==> src/rtl/cpu_core_seq_pkg.sv <==
`default_nettype none
// ============================================================================
// Module      : cpu_core_seq_pkg
// Description : Shared types and helpers for the jacaranda program-sequencing
//               unit: return-stack entry layout, "no interrupt" sentinel and
//               the lowest-index-first priority encoder.
// Revision    : 1.0 - initial release
// ============================================================================
package cpu_core_seq_pkg;

    // Default configuration of the sequencer.
    localparam int SEQ_PC_W  = 8;
    localparam int SEQ_N_IRQ = 4;
    localparam int SEQ_ID_W  = $clog2(SEQ_N_IRQ + 1);

    // Priority level meaning "no interrupt running". It is one past the
    // lowest-priority source id, so every real source compares as higher.
    localparam int IRQ_NONE = SEQ_N_IRQ;

    // One return-stack entry for the default configuration. The top level
    // builds the same layout at its own parameterised widths.
    typedef struct packed {
        logic [SEQ_PC_W-1:0] addr;
        logic                flag;
        logic [SEQ_ID_W-1:0] id;
    } stack_entry_t;

    // Index of the lowest set bit among the first n bits of req, or n when
    // none is set. Sources beyond 32 are not supported.
    function automatic int prio_enc(input logic [31:0] req, input int n);
        int r;
        r = n;
        for (int i = 31; i >= 0; i--) begin
            if ((i < n) && req[i]) begin
                r = i;
            end
        end
        return r;
    endfunction

endpackage
`default_nettype wire

==> src/rtl/cpu_core_seq_irq_stack.sv <==
`default_nettype none
// ============================================================================
// Module      : irq_stack
// Description : Parameterised LIFO holding interrupt return context. Push and
//               pop are never requested together by the sequencer. Contents
//               are not reset; only the depth pointer is.
// Revision    : 1.0 - initial release
// ============================================================================
module irq_stack
    import cpu_core_seq_pkg::*;
#(
    parameter type T     = stack_entry_t,
    parameter int  DEPTH = 4
)(
    input  logic                         clk,
    input  logic                         rst,
    input  logic                         push,
    input  logic                         pop,
    input  T                             din,
    output T                             top,
    output logic                         full,
    output logic                         empty,
    output logic [$clog2(DEPTH+1)-1:0]   depth
);

    localparam int DW = $clog2(DEPTH + 1);
    localparam int IW = (DEPTH > 1) ? $clog2(DEPTH) : 1;

    T              r_mem [DEPTH];
    logic [DW-1:0] r_depth;
    logic [IW-1:0] w_wr_idx;
    logic [IW-1:0] w_top_idx;

    // The write slot is the current depth; the top entry sits one below.
    assign w_wr_idx  = IW'(r_depth);
    assign w_top_idx = IW'(r_depth - DW'(1));

    assign full  = (r_depth == DW'(DEPTH));
    assign empty = (r_depth == '0);
    assign top   = r_mem[w_top_idx];
    assign depth = r_depth;

    // Depth pointer: grows on push, shrinks on pop, saturating at both ends.
    always_ff @(posedge clk) begin
        if (rst) begin
            r_depth <= '0;
        end else if (push && !full) begin
            r_depth <= r_depth + DW'(1);
        end else if (pop && !empty) begin
            r_depth <= r_depth - DW'(1);
        end
    end

    // Entry storage: written on an accepted push, never reset.
    always_ff @(posedge clk) begin
        if (push && !full) begin
            r_mem[w_wr_idx] <= din;
        end
    end

endmodule
`default_nettype wire

==> src/rtl/cpu_core_seq.sv <==
`default_nettype none
// ============================================================================
// Module      : cpu_core_seq
// Description : Program counter, branch flag and vectored, prioritised
//               interrupt controller with hardware return stack.
//               Build option CPU_CORE_SEQ_NEST_EN: when defined, interrupts
//               nest up to STACK_DEPTH levels; when undefined, a single level
//               is kept and no interrupt is taken while in_isr is high.
// Revision    : 1.0 - initial release
// ============================================================================
module cpu_core_seq
    import cpu_core_seq_pkg::*;
#(
    parameter int PC_W        = SEQ_PC_W,
    parameter int N_IRQ       = SEQ_N_IRQ,
    parameter int STACK_DEPTH = 4
)(
    input  logic                               clock,
    input  logic                               reset,
    input  logic                               jmp_en,
    input  logic                               je_en,
    input  logic                               ret,
    input  logic                               flag_w_en,
    input  logic                               alu_flag,
    input  logic [PC_W-1:0]                    target,
    input  logic [N_IRQ-1:0]                   irq_req,
    input  logic [N_IRQ-1:0]                   irq_en,
    input  logic [N_IRQ*PC_W-1:0]              irq_vec,
    output logic [PC_W-1:0]                    pc,
    output logic                               flag,
    output logic                               in_isr,
    output logic [$clog2(STACK_DEPTH+1)-1:0]   isr_depth,
    output logic [N_IRQ-1:0]                   irq_ack,
    output logic                               stack_err
);

    localparam int ID_W    = $clog2(N_IRQ + 1);
    localparam int DEPTH_W = $clog2(STACK_DEPTH + 1);
`ifdef CPU_CORE_SEQ_NEST_EN
    localparam int EFF_DEPTH = STACK_DEPTH;
`else
    localparam int EFF_DEPTH = 1;
`endif
    localparam int              EFF_DW  = $clog2(EFF_DEPTH + 1);
    localparam logic [ID_W-1:0] ID_NONE = ID_W'(N_IRQ);

    typedef struct packed {
        logic [PC_W-1:0] addr;
        logic            flag;
        logic [ID_W-1:0] id;
    } entry_t;

    logic [PC_W-1:0]   r_pc;
    logic              r_flag;
    logic [N_IRQ-1:0]  r_ack;
    logic              r_err;

    entry_t            w_push_entry;
    entry_t            w_top;
    logic              w_full;
    logic              w_empty;
    logic [EFF_DW-1:0] w_depth;
    logic              w_pop;
    logic              w_take;
    logic [PC_W-1:0]   w_pc_inc;
    logic [PC_W-1:0]   w_npc;
    logic              w_nflag;
    logic [PC_W-1:0]   w_vec;
    logic [ID_W-1:0]   w_cand;
    logic [ID_W-1:0]   w_cur;

    assign w_pc_inc = r_pc + PC_W'(1);
    assign w_pop    = ret && !w_empty;
    assign w_cand   = ID_W'(prio_enc(32'(irq_req & irq_en), N_IRQ));
    assign w_cur    = w_empty ? ID_NONE : w_top.id;

    // An interrupt preempts only a strictly lower running level; a return
    // in the same cycle wins and the request is re-judged next cycle. With
    // a single-entry stack "full" is the same as "in an ISR".
    assign w_take = (w_cand != ID_NONE) && (w_cand < w_cur) && !w_full && !ret;

    assign w_push_entry = '{addr: w_npc, flag: w_nflag, id: w_cand};

    // Retiring instruction's next PC and flag; a return with an empty
    // stack behaves as a plain fall-through.
    always_comb begin
        w_npc   = w_pc_inc;
        w_nflag = r_flag;
        if (ret) begin
            if (!w_empty) begin
                w_npc   = w_top.addr;
                w_nflag = w_top.flag;
            end
        end else begin
            if (jmp_en || (je_en && r_flag)) begin
                w_npc = target;
            end
            if (je_en) begin
                w_nflag = 1'b0;
            end else if (flag_w_en) begin
                w_nflag = alu_flag;
            end
        end
    end

    // Handler address of the winning candidate.
    always_comb begin
        w_vec = '0;
        for (int i = 0; i < N_IRQ; i++) begin
            if (w_cand == ID_W'(i)) begin
                w_vec = irq_vec[i*PC_W +: PC_W];
            end
        end
    end

    // Architectural state: PC, flag, acknowledge pulse and sticky error.
    always_ff @(posedge clock) begin
        if (reset) begin
            r_pc   <= '0;
            r_flag <= 1'b0;
            r_ack  <= '0;
            r_err  <= 1'b0;
        end else begin
            r_pc   <= w_take ? w_vec : w_npc;
            r_flag <= w_nflag;
            r_ack  <= w_take ? (N_IRQ'(1) << w_cand) : '0;
            if (ret && w_empty) begin
                r_err <= 1'b1;
            end
        end
    end

    irq_stack #(
        .T     (entry_t),
        .DEPTH (EFF_DEPTH)
    ) u_stack (
        .clk   (clock),
        .rst   (reset),
        .push  (w_take),
        .pop   (w_pop),
        .din   (w_push_entry),
        .top   (w_top),
        .full  (w_full),
        .empty (w_empty),
        .depth (w_depth)
    );

    assign pc        = r_pc;
    assign flag      = r_flag;
    assign irq_ack   = r_ack;
    assign stack_err = r_err;
    assign in_isr    = !w_empty;
    assign isr_depth = DEPTH_W'(w_depth);

endmodule
`default_nettype wire

==> config.mk <==
export PLATFORM = asap7
export DESIGN_NAME = cpu_core_seq
export DESIGN_NICKNAME = d
export VERILOG_FILES = /design/src/rtl/cpu_core_seq_pkg.sv /design/src/rtl/cpu_core_seq_irq_stack.sv /design/src/rtl/cpu_core_seq.sv
export SDC_FILE = /design/constraint.sdc
export NUM_CORES = 1
export LEC_CHECK = 0
export ABC_CLOCK_PERIOD_IN_PS = 460
export BUFFER_PORTS_ARGS = -buffer_cell BUFx3_ASAP7_75t_R
export CORE_AREA = 0.5 0.5 8.9 9.1
export CORNER = TC
export CTS_BUF_LIST = BUFx4_ASAP7_75t_R
export DETAILED_ROUTE_END_ITERATION = 6
export DIE_AREA = 0 0 9.4 9.6
export SLEW_MARGIN = 15
export SYNTH_ARGS = -nofsm -noshare
export SYNTH_HDL_FRONTEND = slang
export SYNTH_SLANG_ARGS = --single-unit
==> constraint.sdc <==
# times in ps, capacitances in fF
create_clock -name clock -period 460 [get_ports clock]
set_input_delay 23 -clock clock [delete_from_list [all_inputs] [get_ports clock]]
set_output_delay 23 -clock clock [all_outputs]
set_load 5 [all_outputs]
Word level (Yosys, flattened, before mapping)
Memories as Yosys holds them, arrays and structs flattened. Cells that the tools add are included.

Word-level logic and storage cells: 53. Memories: 1. Output and inout bits: 18. RAM bits: 12. Input bits: 55. Register bits: 15.

Multiplexer cells: 21. Magnitude comparators: 1. Add/subtract/negate cells: 3. Equal/unequal tests: 4. Bitwise logic cells: 3. Shifts and indexed selects: 1. Reductions and logical operators: 14.

Memory list: u_stack.r_mem (depth 1, width 12, rd ports 1, clocked after Yosys merged registers in 0, wr ports 1, RTL line cpu_core_seq_irq_stack.sv:29) `T r_mem [DEPTH];`.

Operators with widths (number): $mux 8 (8); $mux 3 (5); $add 8x1->8 const B (1); $logic_and 1x1->1 (8); $mux 1 (8); $eq 3x2->1 const B (2); $and 4x4->4 (1); $shl 1x3->4 const A (1); $eq 3x1->1 const B (1); $logic_not 3->1 (1); $lt 3x3->1 (1); $ne 3x3->1 const B (1); $logic_not 1->1 (2); $not 1->1 (2); $reduce_bool 2->1 (1); $reduce_or 2->1 (1); $add 1x1->1 const B (1); $logic_or 1x1->1 (1); $sub 1x1->1 const B (1).

Depth between registers and ports, before layout
Gate-level depths: netlist (run 1).

Depth after elaboration: 12. Gate-level depth with buffers: 6. Depth with buffers taken out: 5.

Modules after synthesis
Synthesis (run 1) repeated with hierarchy kept, for this count alone.

Cell total of the unflattened synthesis: 194. Area total of the unflattened synthesis: 24.742 sq um.

By module, submodules not included: cpu_core_seq (area an instance 16.709 sq um, sequential area each 4.082 sq um, cells each 135, times used 1); irq_stack (area an instance 8.034 sq um, sequential area each 3.791 sq um, cells each 59, times used 1).

Worst setup path before layout (run 1)
OpenSTA, ideal clock, no wires.

Path kind: register to register. From: reg r_pc[0], in the netlist pc[0]. To: reg r_pc[6], in the netlist pc[6]. Slack: 204.8 ps. Path buffers: 0. Cell stages (with the launch flop): 6. Setup time: 6.8 ps. Period minus slack after synthesis: 255.2 ps. Required time: 453.2 ps. Arrival: 248.4 ps. Cells stage by stage: DFFHQNx1 > OR5x1 > OR3x1 > AND2x2 > AO222x2 > OA211x2.

Cells in the longest elaborated chain, start to end: 4. Elaborated cells between the ends (all ways): 5. Those cells by class: add/sub (1); mux (4).

RTL lines: from (decl) (RTL line cpu_core_seq.sv:53) `logic [PC_W-1:0] r_pc;`; from (signal assigned) (RTL line cpu_core_seq.sv:124) `r_pc <= w_take ? w_vec : w_npc;`; $add 8x1->8 (*) (RTL line cpu_core_seq.sv:72) `assign w_pc_inc = r_pc + PC_W'(1);`; $mux 8 (on tied branches) (RTL line cpu_core_seq.sv:95, cpu_core_seq.sv:90); $mux 8 (*) (RTL line cpu_core_seq.sv:89) `if (ret) begin`; $mux 8 (*) (RTL line cpu_core_seq.sv:124).

Every way passes the cells marked *; elsewhere a longest branch is shown, timed or not. A chain may end at the register's enable or synchronous reset.

Worst setup path after layout (run 1)
From: reg u_stack.r_depth, in the netlist u_stack.depth. To: reg r_pc[3], in the netlist pc[3].

Cells in the longest elaborated chain, start to end: 6. Elaborated cells between the ends (all ways): 9. Those cells by class: order compare (1); mux (4); reduce/logical (4).

RTL lines: from (decl) (RTL line cpu_core_seq_irq_stack.sv:30) `logic [DW-1:0] r_depth;`; from (signal assigned) (RTL line cpu_core_seq_irq_stack.sv:48) `r_depth <= r_depth + DW'(1);`; from (signal assigned) (RTL line cpu_core_seq_irq_stack.sv:50) `r_depth <= r_depth - DW'(1);`; $mux 3 (RTL line cpu_core_seq.sv:75) `assign w_cur = w_empty ? ID_NONE : w_top.id;`; $lt 3x3->1 (RTL line cpu_core_seq.sv:80) `assign w_take = (w_cand != ID_NONE) && (w_cand < w_cur) && !w_full && !ret;`; $logic_and 1x1->1 (3 in series) (RTL line cpu_core_seq.sv:80); $mux 8 (*) (RTL line cpu_core_seq.sv:124).

Marks and branches as above.

==> run_results.csv, run 1 <==
group,metric,value,unit
run_status,status,"finished clean",
min_path,hold_path.class,"input pin to register",
global_route,grt_max_degree,24,
layout,area_growth,41.38,%
power_and_ir_drop,leakagePower,25.15,nW
floorplan,fp-row-count,31,
clocking,cts_sinks,24,
drt,route.m4.wl,28,microns
setup_path,crit_path_max_fanout,23,
sta,tightestPinTransition,177.6,ps
drt,top_layer_used,"M5",
clocking,clk_latency,54,ps
floorplan,core,69.60,sq um
floorplan,ios,73,
sta,drv_slew,0,
clocking,clockBufferDepth,2,
place,hpwl,361,microns
yosys,postSynthCellCount,161,
clocking,ctsResizeCount,0,
drt,vias,1698,
drt,avgViaCountPerCell,5.679,
clocking,cts_made_buffers,3,
floorplan,dieHeight,9.600,microns
drt,initialDrtViolationCount,16,
floorplan,die_x,9.400,microns
layout,final_cells,299,
layout,layout_commonest_cell,"BUFx3",
sta,relSlewSlack,0.4449,
power_and_ir_drop,power_density,6110,mW/mm^2
drt,drcViolationCount,0,
sta,setup_total_negative_slack,0,ps
yosys,syn-cell-area,20.30,sq um
setup_path,start_kind,"register",
setup_path,critPathMostFrequentCell,"OR3x1",
clocking,cts_tree,"built",
sta,finalCriticalPeriod,287.5,ps
layout,nets,293,
sta,fin_worst_skew,2.703,ps
yosys,synth_cell_types,29,
setup_path,crit_path_max_incr_delay,97,ps
setup_path,critPathArrivalTime,338,ps
drt,dr.pass1.iters,2,
setup_path,cp-end-kind,"register",
setup_path,required,511,ps
drt,drt_wl_total,431,microns
global_route,grt_pass1_wl,694,microns
yosys,async_flop_share,0,
yosys,syn_area_per_cell,0.1261,sq um
clocking,clk_pin_slew,26,ps
clocking,ctsRootBufferMaster,"BUFx4",
place,gp_congestion,0.5112,
floorplan,die_area,90.24,sq um
layout,drive_gt1_frac,0.5654,
setup_path,worstSetupPathType,"register to register",
global_route,overflow,0,
sta,finalHoldViolCount,0,
drt,ant_nets,0,
power_and_ir_drop,vdd_drop_max,0.001303,V
sta,setup-violations-final,0,
yosys,yosysWarnings,1,
setup_path,crit_slowest_cell,"OR3x1",
place,numPlacedInstances,287,
global_route,globalRouteTotalUtil,0.06041,
setup_path,path_cells,"INVx1 -> OR3x1 -> OR3x1 -> OA211x2",
sta,max_freq,3.479,GHz
yosys,ys_ff_latch,24,
sta,finalCritPeriodShare,0.6249,
drt,wl_per_cell,1.441,microns
yosys,synth_sequential_area_ratio,0.3448,
layout,final_cell_mix,"BUFx3 (70), INVx1 (25), DFFHQNx1 (24)",
sta,rsz0062_at_grt,"false",
floorplan,initial_core_util,0.2916,
run,maxCapViolations,0,
drt,wl_m3,184,microns
place,io_buffers,70,
clocking,htree_levels,1,
layout,antenna_cells,0,
global_route,grt_pass1_vias,1700,
drt,wl_m2,195,microns
yosys,synthFlopType,"DFFHQNx1",
## worst max-delay path, delay by kind of cell (launching register included)
| family | cells | cell delay (ps) |
|---|---|---|
| buf+inv | 1 | 30 |
| flops | 1 | 68 |
| simple gates | 2 | 148 |
| compound gates | 1 | 36 |
## state kept, by name, indices dropped and copies added, names as in the netlist
signal / flops
irq_ack: 4
u_stack.depth: 1
flag: 1
u_stack.r_mem: 9
pc: 8
stack_err: 1
## final cells by class
type	instances	area, sq um
fillers	359	40.91
clock buffers	3	0.3062
well taps	62	1.808
flip-flops and latches	24	6.998
repair buffers	78	6.707
multi-input cells	104	11.63
tie cells	2	0.08748
inverters	25	1.094
clock inverters	1	0.05832
## where the power goes
group	switching (mW)	internal, mW
clock network	0.0190	0.0125
registers	0.00656	0.0741
logic	0.0276	0.0355
total	0.0531	0.122
## layer usage
metal,track usage,vias to the layer above
M1,-,728
M2,0.1422,850
M3,0.1096,88
M4,0.01784,32
M5,0.02624,0
M6,0,0
M7,0,-
## logic make-up after synthesis
family | synth area share
AO/OA/AOI/OAI | 0.2917
buffers and inverters | 0.07974
AND/OR/NAND/NOR | 0.2421
other | 0.002155
flip-flops | 0.3448
XOR/XNOR | 0.03951
## synthesized netlist by cell type, types with 2 or more instances
cell type  instances  share of area
INVx1             25          0.054
AND3x1             3          0.013
AOI21x1            3          0.017
AND4x1             2          0.010
DFFHQNx1          24           0.34
OA211x2            9          0.052
NOR2x1             4          0.017
OR3x1             12          0.052
XNOR2x2            4          0.032
OA21x2             7          0.035
AO21x1             5          0.022
NAND2x1           13          0.056
OAI21x1            2          0.011
AND2x2            15          0.065
BUFx2              6          0.022
AO222x2           13           0.11
AO32x1             2          0.011
## per-stage QoR
| stage | area (sq um) | setup slack [ps] | power [mW] | util | hold slack [ps] |
|---|---|---|---|---|---|
| global route | 28.69 | 158.2 | 0.1809 | 0.4122 | 1.884 |
| floorplan | 20.34 | 204.8 | 0.1265 | - | 17.71 |
| detailed placement | 27.75 | 174.1 | 0.1454 | 0.3986 | 39.76 |
| finish | 28.69 | 172.5 | 0.1753 | 0.4122 | 1.761 |
| CTS | 28.69 | 169.6 | 0.1761 | 0.4122 | 1.319 |
| global placement | 27.75 | 177.3 | 0.1453 | 0.3986 | 39.86 |
## timing repair
| item | in CTS | in global routing |
|---|---|---|
| hold endpoints to repair | 5 | 0 |
| setup buffers | 0 | 0 |
| hold buffers | 8 | 0 |
| endpoints found under the setup margin | 0 | 0 |
## worst paths after layout
kind	endpoint	slack (ps)	cells past startpoint	start
worst max-delay path	pc[3]$_SDFF_PP0_	173	4	u_stack.depth$_SDFFE_PP0P_
worst min-delay path	u_stack.depth$_SDFFE_PP0P_	2	3	ret
worst max register to register	pc[3]$_SDFF_PP0_	173	4	u_stack.depth$_SDFFE_PP0P_
worst min register to register	stack_err$_SDFFE_PP0P_	53	1	stack_err$_SDFFE_PP0P_
(Power assumes the default switching activity.)
==> run 2: changes to the inputs <==
--- a/config.mk
+++ b/config.mk
@@ -5,7 +5,7 @@
 export SDC_FILE = /design/constraint.sdc
 export NUM_CORES = 1
 export LEC_CHECK = 0
-export ABC_CLOCK_PERIOD_IN_PS = 460
+export ABC_CLOCK_PERIOD_IN_PS = 260
 export BUFFER_PORTS_ARGS = -buffer_cell BUFx3_ASAP7_75t_R
 export CORE_AREA = 0.5 0.5 8.9 9.1
 export CORNER = TC
==> constraint.sdc (replaced) <==
# times in ps, capacitances in fF
create_clock -name clock -period 260 [get_ports clock]
set_input_delay 13 -clock clock [delete_from_list [all_inputs] [get_ports clock]]
set_output_delay 13 -clock clock [all_outputs]
set_load 5 [all_outputs]
==> run 2 against run 1 <==
  * Sequential share of layout area down 0.53 points
  * Critical path depth up 1
  * Routed wire length up 5.6%
  * Clock power up 68%
  * Combinational power up 84%
  * Register-to-register slack worse by 160 ps
  * Global-route usage up 0.37 points
  * Non-clock buffer count up 8
  * Largest cell class unchanged
  * Clock-buffer cell count unchanged
==> run_results.csv, run 2 (synthesized netlist as in run 1, its figures left out) <==
group,metric,value,unit
global_route,globalRouteTotalUtil,0.06414,
clocking,cts_made_buffers,3,
floorplan,dieHeight,9.600,microns
layout,largest_register,"u_stack.r_mem",
sta,finalHoldViolCount,0,
setup_path,path_cells,"OR5x1 -> OR3x1 -> AND2x2 -> AO222x2 -> OA211x2",
layout,final_cells,306,
drt,vias,1771,
place,place_ws,17.22,ps
clocking,clk_pin_slew,25,ps
sta,drv_slew,0,
drt,ant_nets,0,
place,io_buffers,70,
sta,tightestPinTransition,83.88,ps
setup_path,crit_path_max_fanout,3,
setup_path,worstSetupPathType,"register to register",
power_and_ir_drop,power_density,10600,mW/mm^2
floorplan,ios,73,
global_route,grt_max_degree,24,
setup_path,crit_path_max_incr_delay,59,ps
layout,area_growth,44.54,%
drt,avgViaCountPerCell,5.788,
layout,layout_commonest_cell,"BUFx3",
setup_path,required,312,ps
power_and_ir_drop,leakagePower,26.09,nW
sta,setup-violations-final,0,
setup_path,crit_slowest_cell,"DFFHQNx1",
sta,relSlewSlack,0.7379,
setup_path,start_kind,"register",
floorplan,initial_core_util,0.2916,
drt,initialDrtViolationCount,49,
global_route,overflow,0,
floorplan,die_area,90.24,sq um
layout,final_cell_mix,"BUFx3 (73), INVx1 (25), DFFHQNx1 (24)",
clocking,clockBufferDepth,2,
global_route,grt_pass1_vias,1766,
power_and_ir_drop,vdd_drop_max,0.002738,V
layout,antenna_cells,0,
drt,drcViolationCount,0,
min_path,hold_path.class,"input pin to register",
sta,setup_total_negative_slack,0,ps
floorplan,core,69.60,sq um
sta,max_freq,4.089,GHz
clocking,clk_latency,53,ps
sta,rsz0062_at_grt,"false",
drt,wl_per_cell,1.487,microns
setup_path,critPathArrivalTime,296,ps
place,numPlacedInstances,291,
sta,fin_ws,15.47,ps
sta,fin_worst_skew,2.218,ps
place,gp_congestion,0.5614,
clocking,cts_sinks,24,
sta,finalCritPeriodShare,0.9405,
layout,drive_gt1_frac,0.5779,
power_and_ir_drop,p_total,0.3109,mW
layout,multi_input_area,11.63,sq um
place,hpwl,376.4,microns
setup_path,cp-end-kind,"register",
layout,seqCellArea,6.998,sq um
floorplan,die_x,9.400,microns
drt,drt_wl_total,455,microns
layout,nets,301,
run,maxCapViolations,0,
layout,largest_reg_flops,9,
layout,fillers,366,
run_status,status,"finished clean",
sta,finalCriticalPeriod,244.5,ps
clocking,ctsRootBufferMaster,"BUFx4",
clocking,cts_tree,"built",
floorplan,fp-row-count,31,
global_route,grt_pass1_wl,736,microns
clocking,htree_levels,1,
drt,dr.pass1.iters,4,
run 2: changes by cell type in the layout (fill, tap and decap cells not counted):
cell	before	now
BUFx2	8	12
BUFx3	70	73
BUFx6f	0	1
INVx2	1	0
run 2: power by group:
| part | internal (mW) | switching (mW) | total [mW] |
|---|---|---|---|
| Combinational | 0.0656 | 0.0506 | 0.116 |
| Clock | 0.0212 | 0.0316 | 0.0528 |
| Sequential | 0.131 | 0.0107 | 0.142 |
run 2: routing by layer:
layer  wire length [microns]  GRT usage  vias up
M3                       203     0.1192      111
M7                         0          0        -
M4                        41    0.02425       33
M6                         0          0        0
M1                         -          -      743
M2                       190     0.1495      884
M5                        20    0.02041        0
run 2: worst max-delay path, delay by kind of cell, from the launching register on:
kind               cells  cell delay [ps]
and+or+nand+nor        3              110
AOI/OAI and AO/OA      2               74
DFF                    1               59
run 2: area by class of cell:
class	instances	area share
Clock buffer	3	0.01044
Inverter	25	0.03728
Multi-Input combinational cell	104	0.3966
Sequential cell	24	0.2386
Tap cell	62	0.06163
Tie cell	2	0.002982
Timing Repair Buffer	86	0.2525
run 2: per-stage QoR:
stage | instance area, sq um | hold slack, ps | util
2_1_floorplan | 20.34 | 7.709 | -
3_3_place_gp | 28.15 | 29.00 | 0.4045
3_5_place_dp | 28.15 | 29.42 | 0.4045
4_1_cts | 29.34 | 3.228 | 0.4215
5_1_grt | 29.34 | 5.040 | 0.4215
6_report | 29.34 | 3.125 | 0.4215
run 2: path summary, 6_finish.rpt:
kind	start	end	slack, ps	cells past startpoint
max	pc[3]$_SDFF_PP0_	pc[6]$_SDFF_PP0_	15	5
min	reset	stack_err$_SDFFE_PP0P_	3	4
max reg2reg	pc[3]$_SDFF_PP0_	pc[6]$_SDFF_PP0_	15	5
min reg2reg	stack_err$_SDFFE_PP0P_	stack_err$_SDFFE_PP0P_	53	1
run 2: timing repair:
item	4_1_cts	5_1_grt
endpoints found under the hold margin	5	0
hold buffers	12	0
setup endpoints to repair	0	0
setup buffers	0	0
gates resized for setup	0	0
==> run 3: changes to the inputs <==
--- a/config.mk
+++ b/config.mk
@@ -5,11 +5,12 @@
 export SDC_FILE = /design/constraint.sdc
 export NUM_CORES = 1
 export LEC_CHECK = 0
-export ABC_CLOCK_PERIOD_IN_PS = 260
+export ABC_CLOCK_PERIOD_IN_PS = 280
 export BUFFER_PORTS_ARGS = -buffer_cell BUFx3_ASAP7_75t_R
 export CORE_AREA = 0.5 0.5 8.9 9.1
 export CORNER = TC
 export CTS_BUF_LIST = BUFx4_ASAP7_75t_R
+export CTS_CLUSTER_DIAMETER = 30
 export DETAILED_ROUTE_END_ITERATION = 6
 export DIE_AREA = 0 0 9.4 9.6
 export SLEW_MARGIN = 15
==> constraint.sdc (replaced) <==
# times in ps, capacitances in fF
create_clock -name clock -period 280 [get_ports clock]
set_input_delay 14 -clock clock [delete_from_list [all_inputs] [get_ports clock]]
set_output_delay 14 -clock clock [all_outputs]
set_load 5 [all_outputs]
==> run 3 against run 2 <==
  * Clock skew is 0.51 ps higher
  * First-iteration DRC count increased by 8.2%
  * Fmax is 5.5% lower
  * Sequential cell count unchanged
  * Combinational power decreased by 8%
  * Worst setup slack improved by 5.8 ps
  * Clock-buffer cell count is the same
  * Utilization fell by 0.17 points
  * Non-clock buffer count decreased by 2
  * Largest power group unchanged
==> run_results.csv, run 3 (synthesized netlist as in run 1, its figures left out) <==
group,metric,value,unit
run_status,status,"finished clean",
global_route,grt_max_degree,24,
floorplan,core,69.60,sq um
sta,rsz0062_at_grt,"false",
clocking,clk_pin_slew,26,ps
clocking,cts_tree,"built",
layout,stdcell_area,29.22,sq um
power_and_ir_drop,leakagePower,25.79,nW
place,placedInstanceArea,27.98,sq um
drt,dr.pass1.iters,3,
floorplan,die_area,90.24,sq um
layout,final_cell_mix,"BUFx3 (71), INVx1 (25), DFFHQNx1 (24)",
sta,finalHoldViolCount,0,
setup_path,r2r-end,"pc[6]$_SDFF_PP0_",
drt,drt_wl_total,450,microns
clocking,htree_levels,1,
layout,nets,299,
clocking,cts_sinks,24,
place,gp_congestion,0.5207,
drt,wl_per_cell,1.475,microns
layout,drive_gt1_frac,0.5761,
setup_path,ff2ff_path_depth,5,
global_route,globalRouteTotalUtil,0.06377,
layout,final_cells,305,
drt,ant_nets,0,
floorplan,initial_core_util,0.2916,
setup_path,cp-end-kind,"register",
sta,tightestPinTransition,85.09,ps
setup_path,crit_slowest_cell,"DFFHQNx1",
setup_path,worstSetupPathType,"register to register",
run,maxCapViolations,0,
sta,max_freq,3.865,GHz
global_route,overflow,0,
layout,area_growth,43.97,%
drt,drcViolationCount,0,
setup_path,cp-endpoint,"pc[6]$_SDFF_PP0_",
floorplan,fp-row-count,31,
sta,relSlewSlack,0.7341,
setup_path,required,333,ps
clocking,ctsResizeCount,0,
clocking,ctsRootBufferMaster,"BUFx4",
layout,antenna_cells,0,
layout,layout_commonest_cell,"BUFx3",
layout,largest_register,"u_stack.r_mem",
setup_path,startpoint,"pc[1]$_SDFF_PP0_",
floorplan,ios,73,
place,hpwl,372.1,microns
global_route,grt_pass1_vias,1756,
global_route,grt_pass1_wl,727,microns
clocking,clk_latency,54,ps
place,numPlacedInstances,289,
power_and_ir_drop,p_total,0.2901,mW
place,io_buffers,70,
drt,avgViaCountPerCell,5.728,
drt,initialDrtViolationCount,53,
layout,largest_reg_flops,9,
setup_path,ff2ff_setup_slack,21,ps
min_path,min_from,"reset",
clocking,cts_made_buffers,3,
drt,vias,1747,
clocking,clockBufferDepth,2,
sta,setup-violations-final,0,
sta,finalCritPeriodShare,0.9241,
power_and_ir_drop,power_density,9930,mW/mm^2
setup_path,start_kind,"register",
power_and_ir_drop,vdd_drop_max,0.002409,V
setup_path,critPathArrivalTime,312,ps
clocking,cts_setup_buffers,0,
clocking,ctsHoldBuffers,12,
setup_path,path_cells,"OR5x1 -> OR3x1 -> AND2x2 -> AO222x2 -> OA211x2",
floorplan,dieHeight,9.600,microns
setup_path,crit_path_max_incr_delay,67,ps
floorplan,die_x,9.400,microns
setup_path,crit_path_max_fanout,4,
min_path,hold_path.class,"input pin to register",
sta,setup_total_negative_slack,0,ps
sta,fin_worst_skew,2.728,ps
sta,finalCriticalPeriod,258.7,ps
setup_path,rr_startpoint,"pc[1]$_SDFF_PP0_",
sta,drv_slew,0,
run 3: cell types whose count changed in the layout (fill, tap and decap cells not counted):
cell	delta
BUFx3	-2
INVx2	+1
run 3: how the worst min path moves through the flow:
stage          slack [ps]  depth (start not counted)                     end
2_1_floorplan           9                          1  stack_err$_SDFFE_PP0P_
3_3_place_gp           31                          2  stack_err$_SDFFE_PP0P_
3_5_place_dp           31                          2  stack_err$_SDFFE_PP0P_
4_1_cts                 4                          4  stack_err$_SDFFE_PP0P_
5_1_grt                 4                          4  stack_err$_SDFFE_PP0P_
6_report                4                          4  stack_err$_SDFFE_PP0P_
run 3: routing by layer:
metal | vias to the layer above | GRT usage | wire, microns
M6 | 0 | 0 | 0
M4 | 32 | 0.02516 | 41
M7 | - | 0 | 0
M1 | 740 | - | -
M5 | 0 | 0.02818 | 26
M3 | 105 | 0.1228 | 196
M2 | 870 | 0.1356 | 185
run 3: final cells by class:
cell class,instances,area (sq um)
fillers,367,40.39
multi-input cells,104,11.63
repair buffers,84,7.232
flip-flops and latches,24,6.998
well taps,62,1.808
inverters,25,1.094
clock buffers,3,0.3062
tie cells,2,0.08748
clock inverters,1,0.05832
run 3: through the flow:
| stage | utilization | hold slack (ps) | worst slack [ps] |
|---|---|---|---|
| 6_report | 0.4198 | 3.701 | 21.26 |
| 5_1_grt | 0.4198 | 4.082 | 18.15 |
| 4_1_cts | 0.4198 | 3.683 | 22.31 |
| 3_5_place_dp | 0.4020 | 30.88 | 24.32 |
| 3_3_place_gp | 0.4020 | 30.53 | 26.08 |
| 2_1_floorplan | - | 8.709 | 24.83 |
run 3: power by group:
part | internal, mW | switching, mW | leakage, nW
registers | 0.122 | 0.0102 | 5.44
logic | 0.0602 | 0.0463 | 19.9
clock network | 0.0205 | 0.0311 | 0.409
total | 0.203 | 0.0876 | 25.8
run 3: worst max-delay path: cells and delay by family, from the launching register on:
kind            cells  cell delay (ps)
simple gates        3              117
compound gates      2               74
flops               1               67
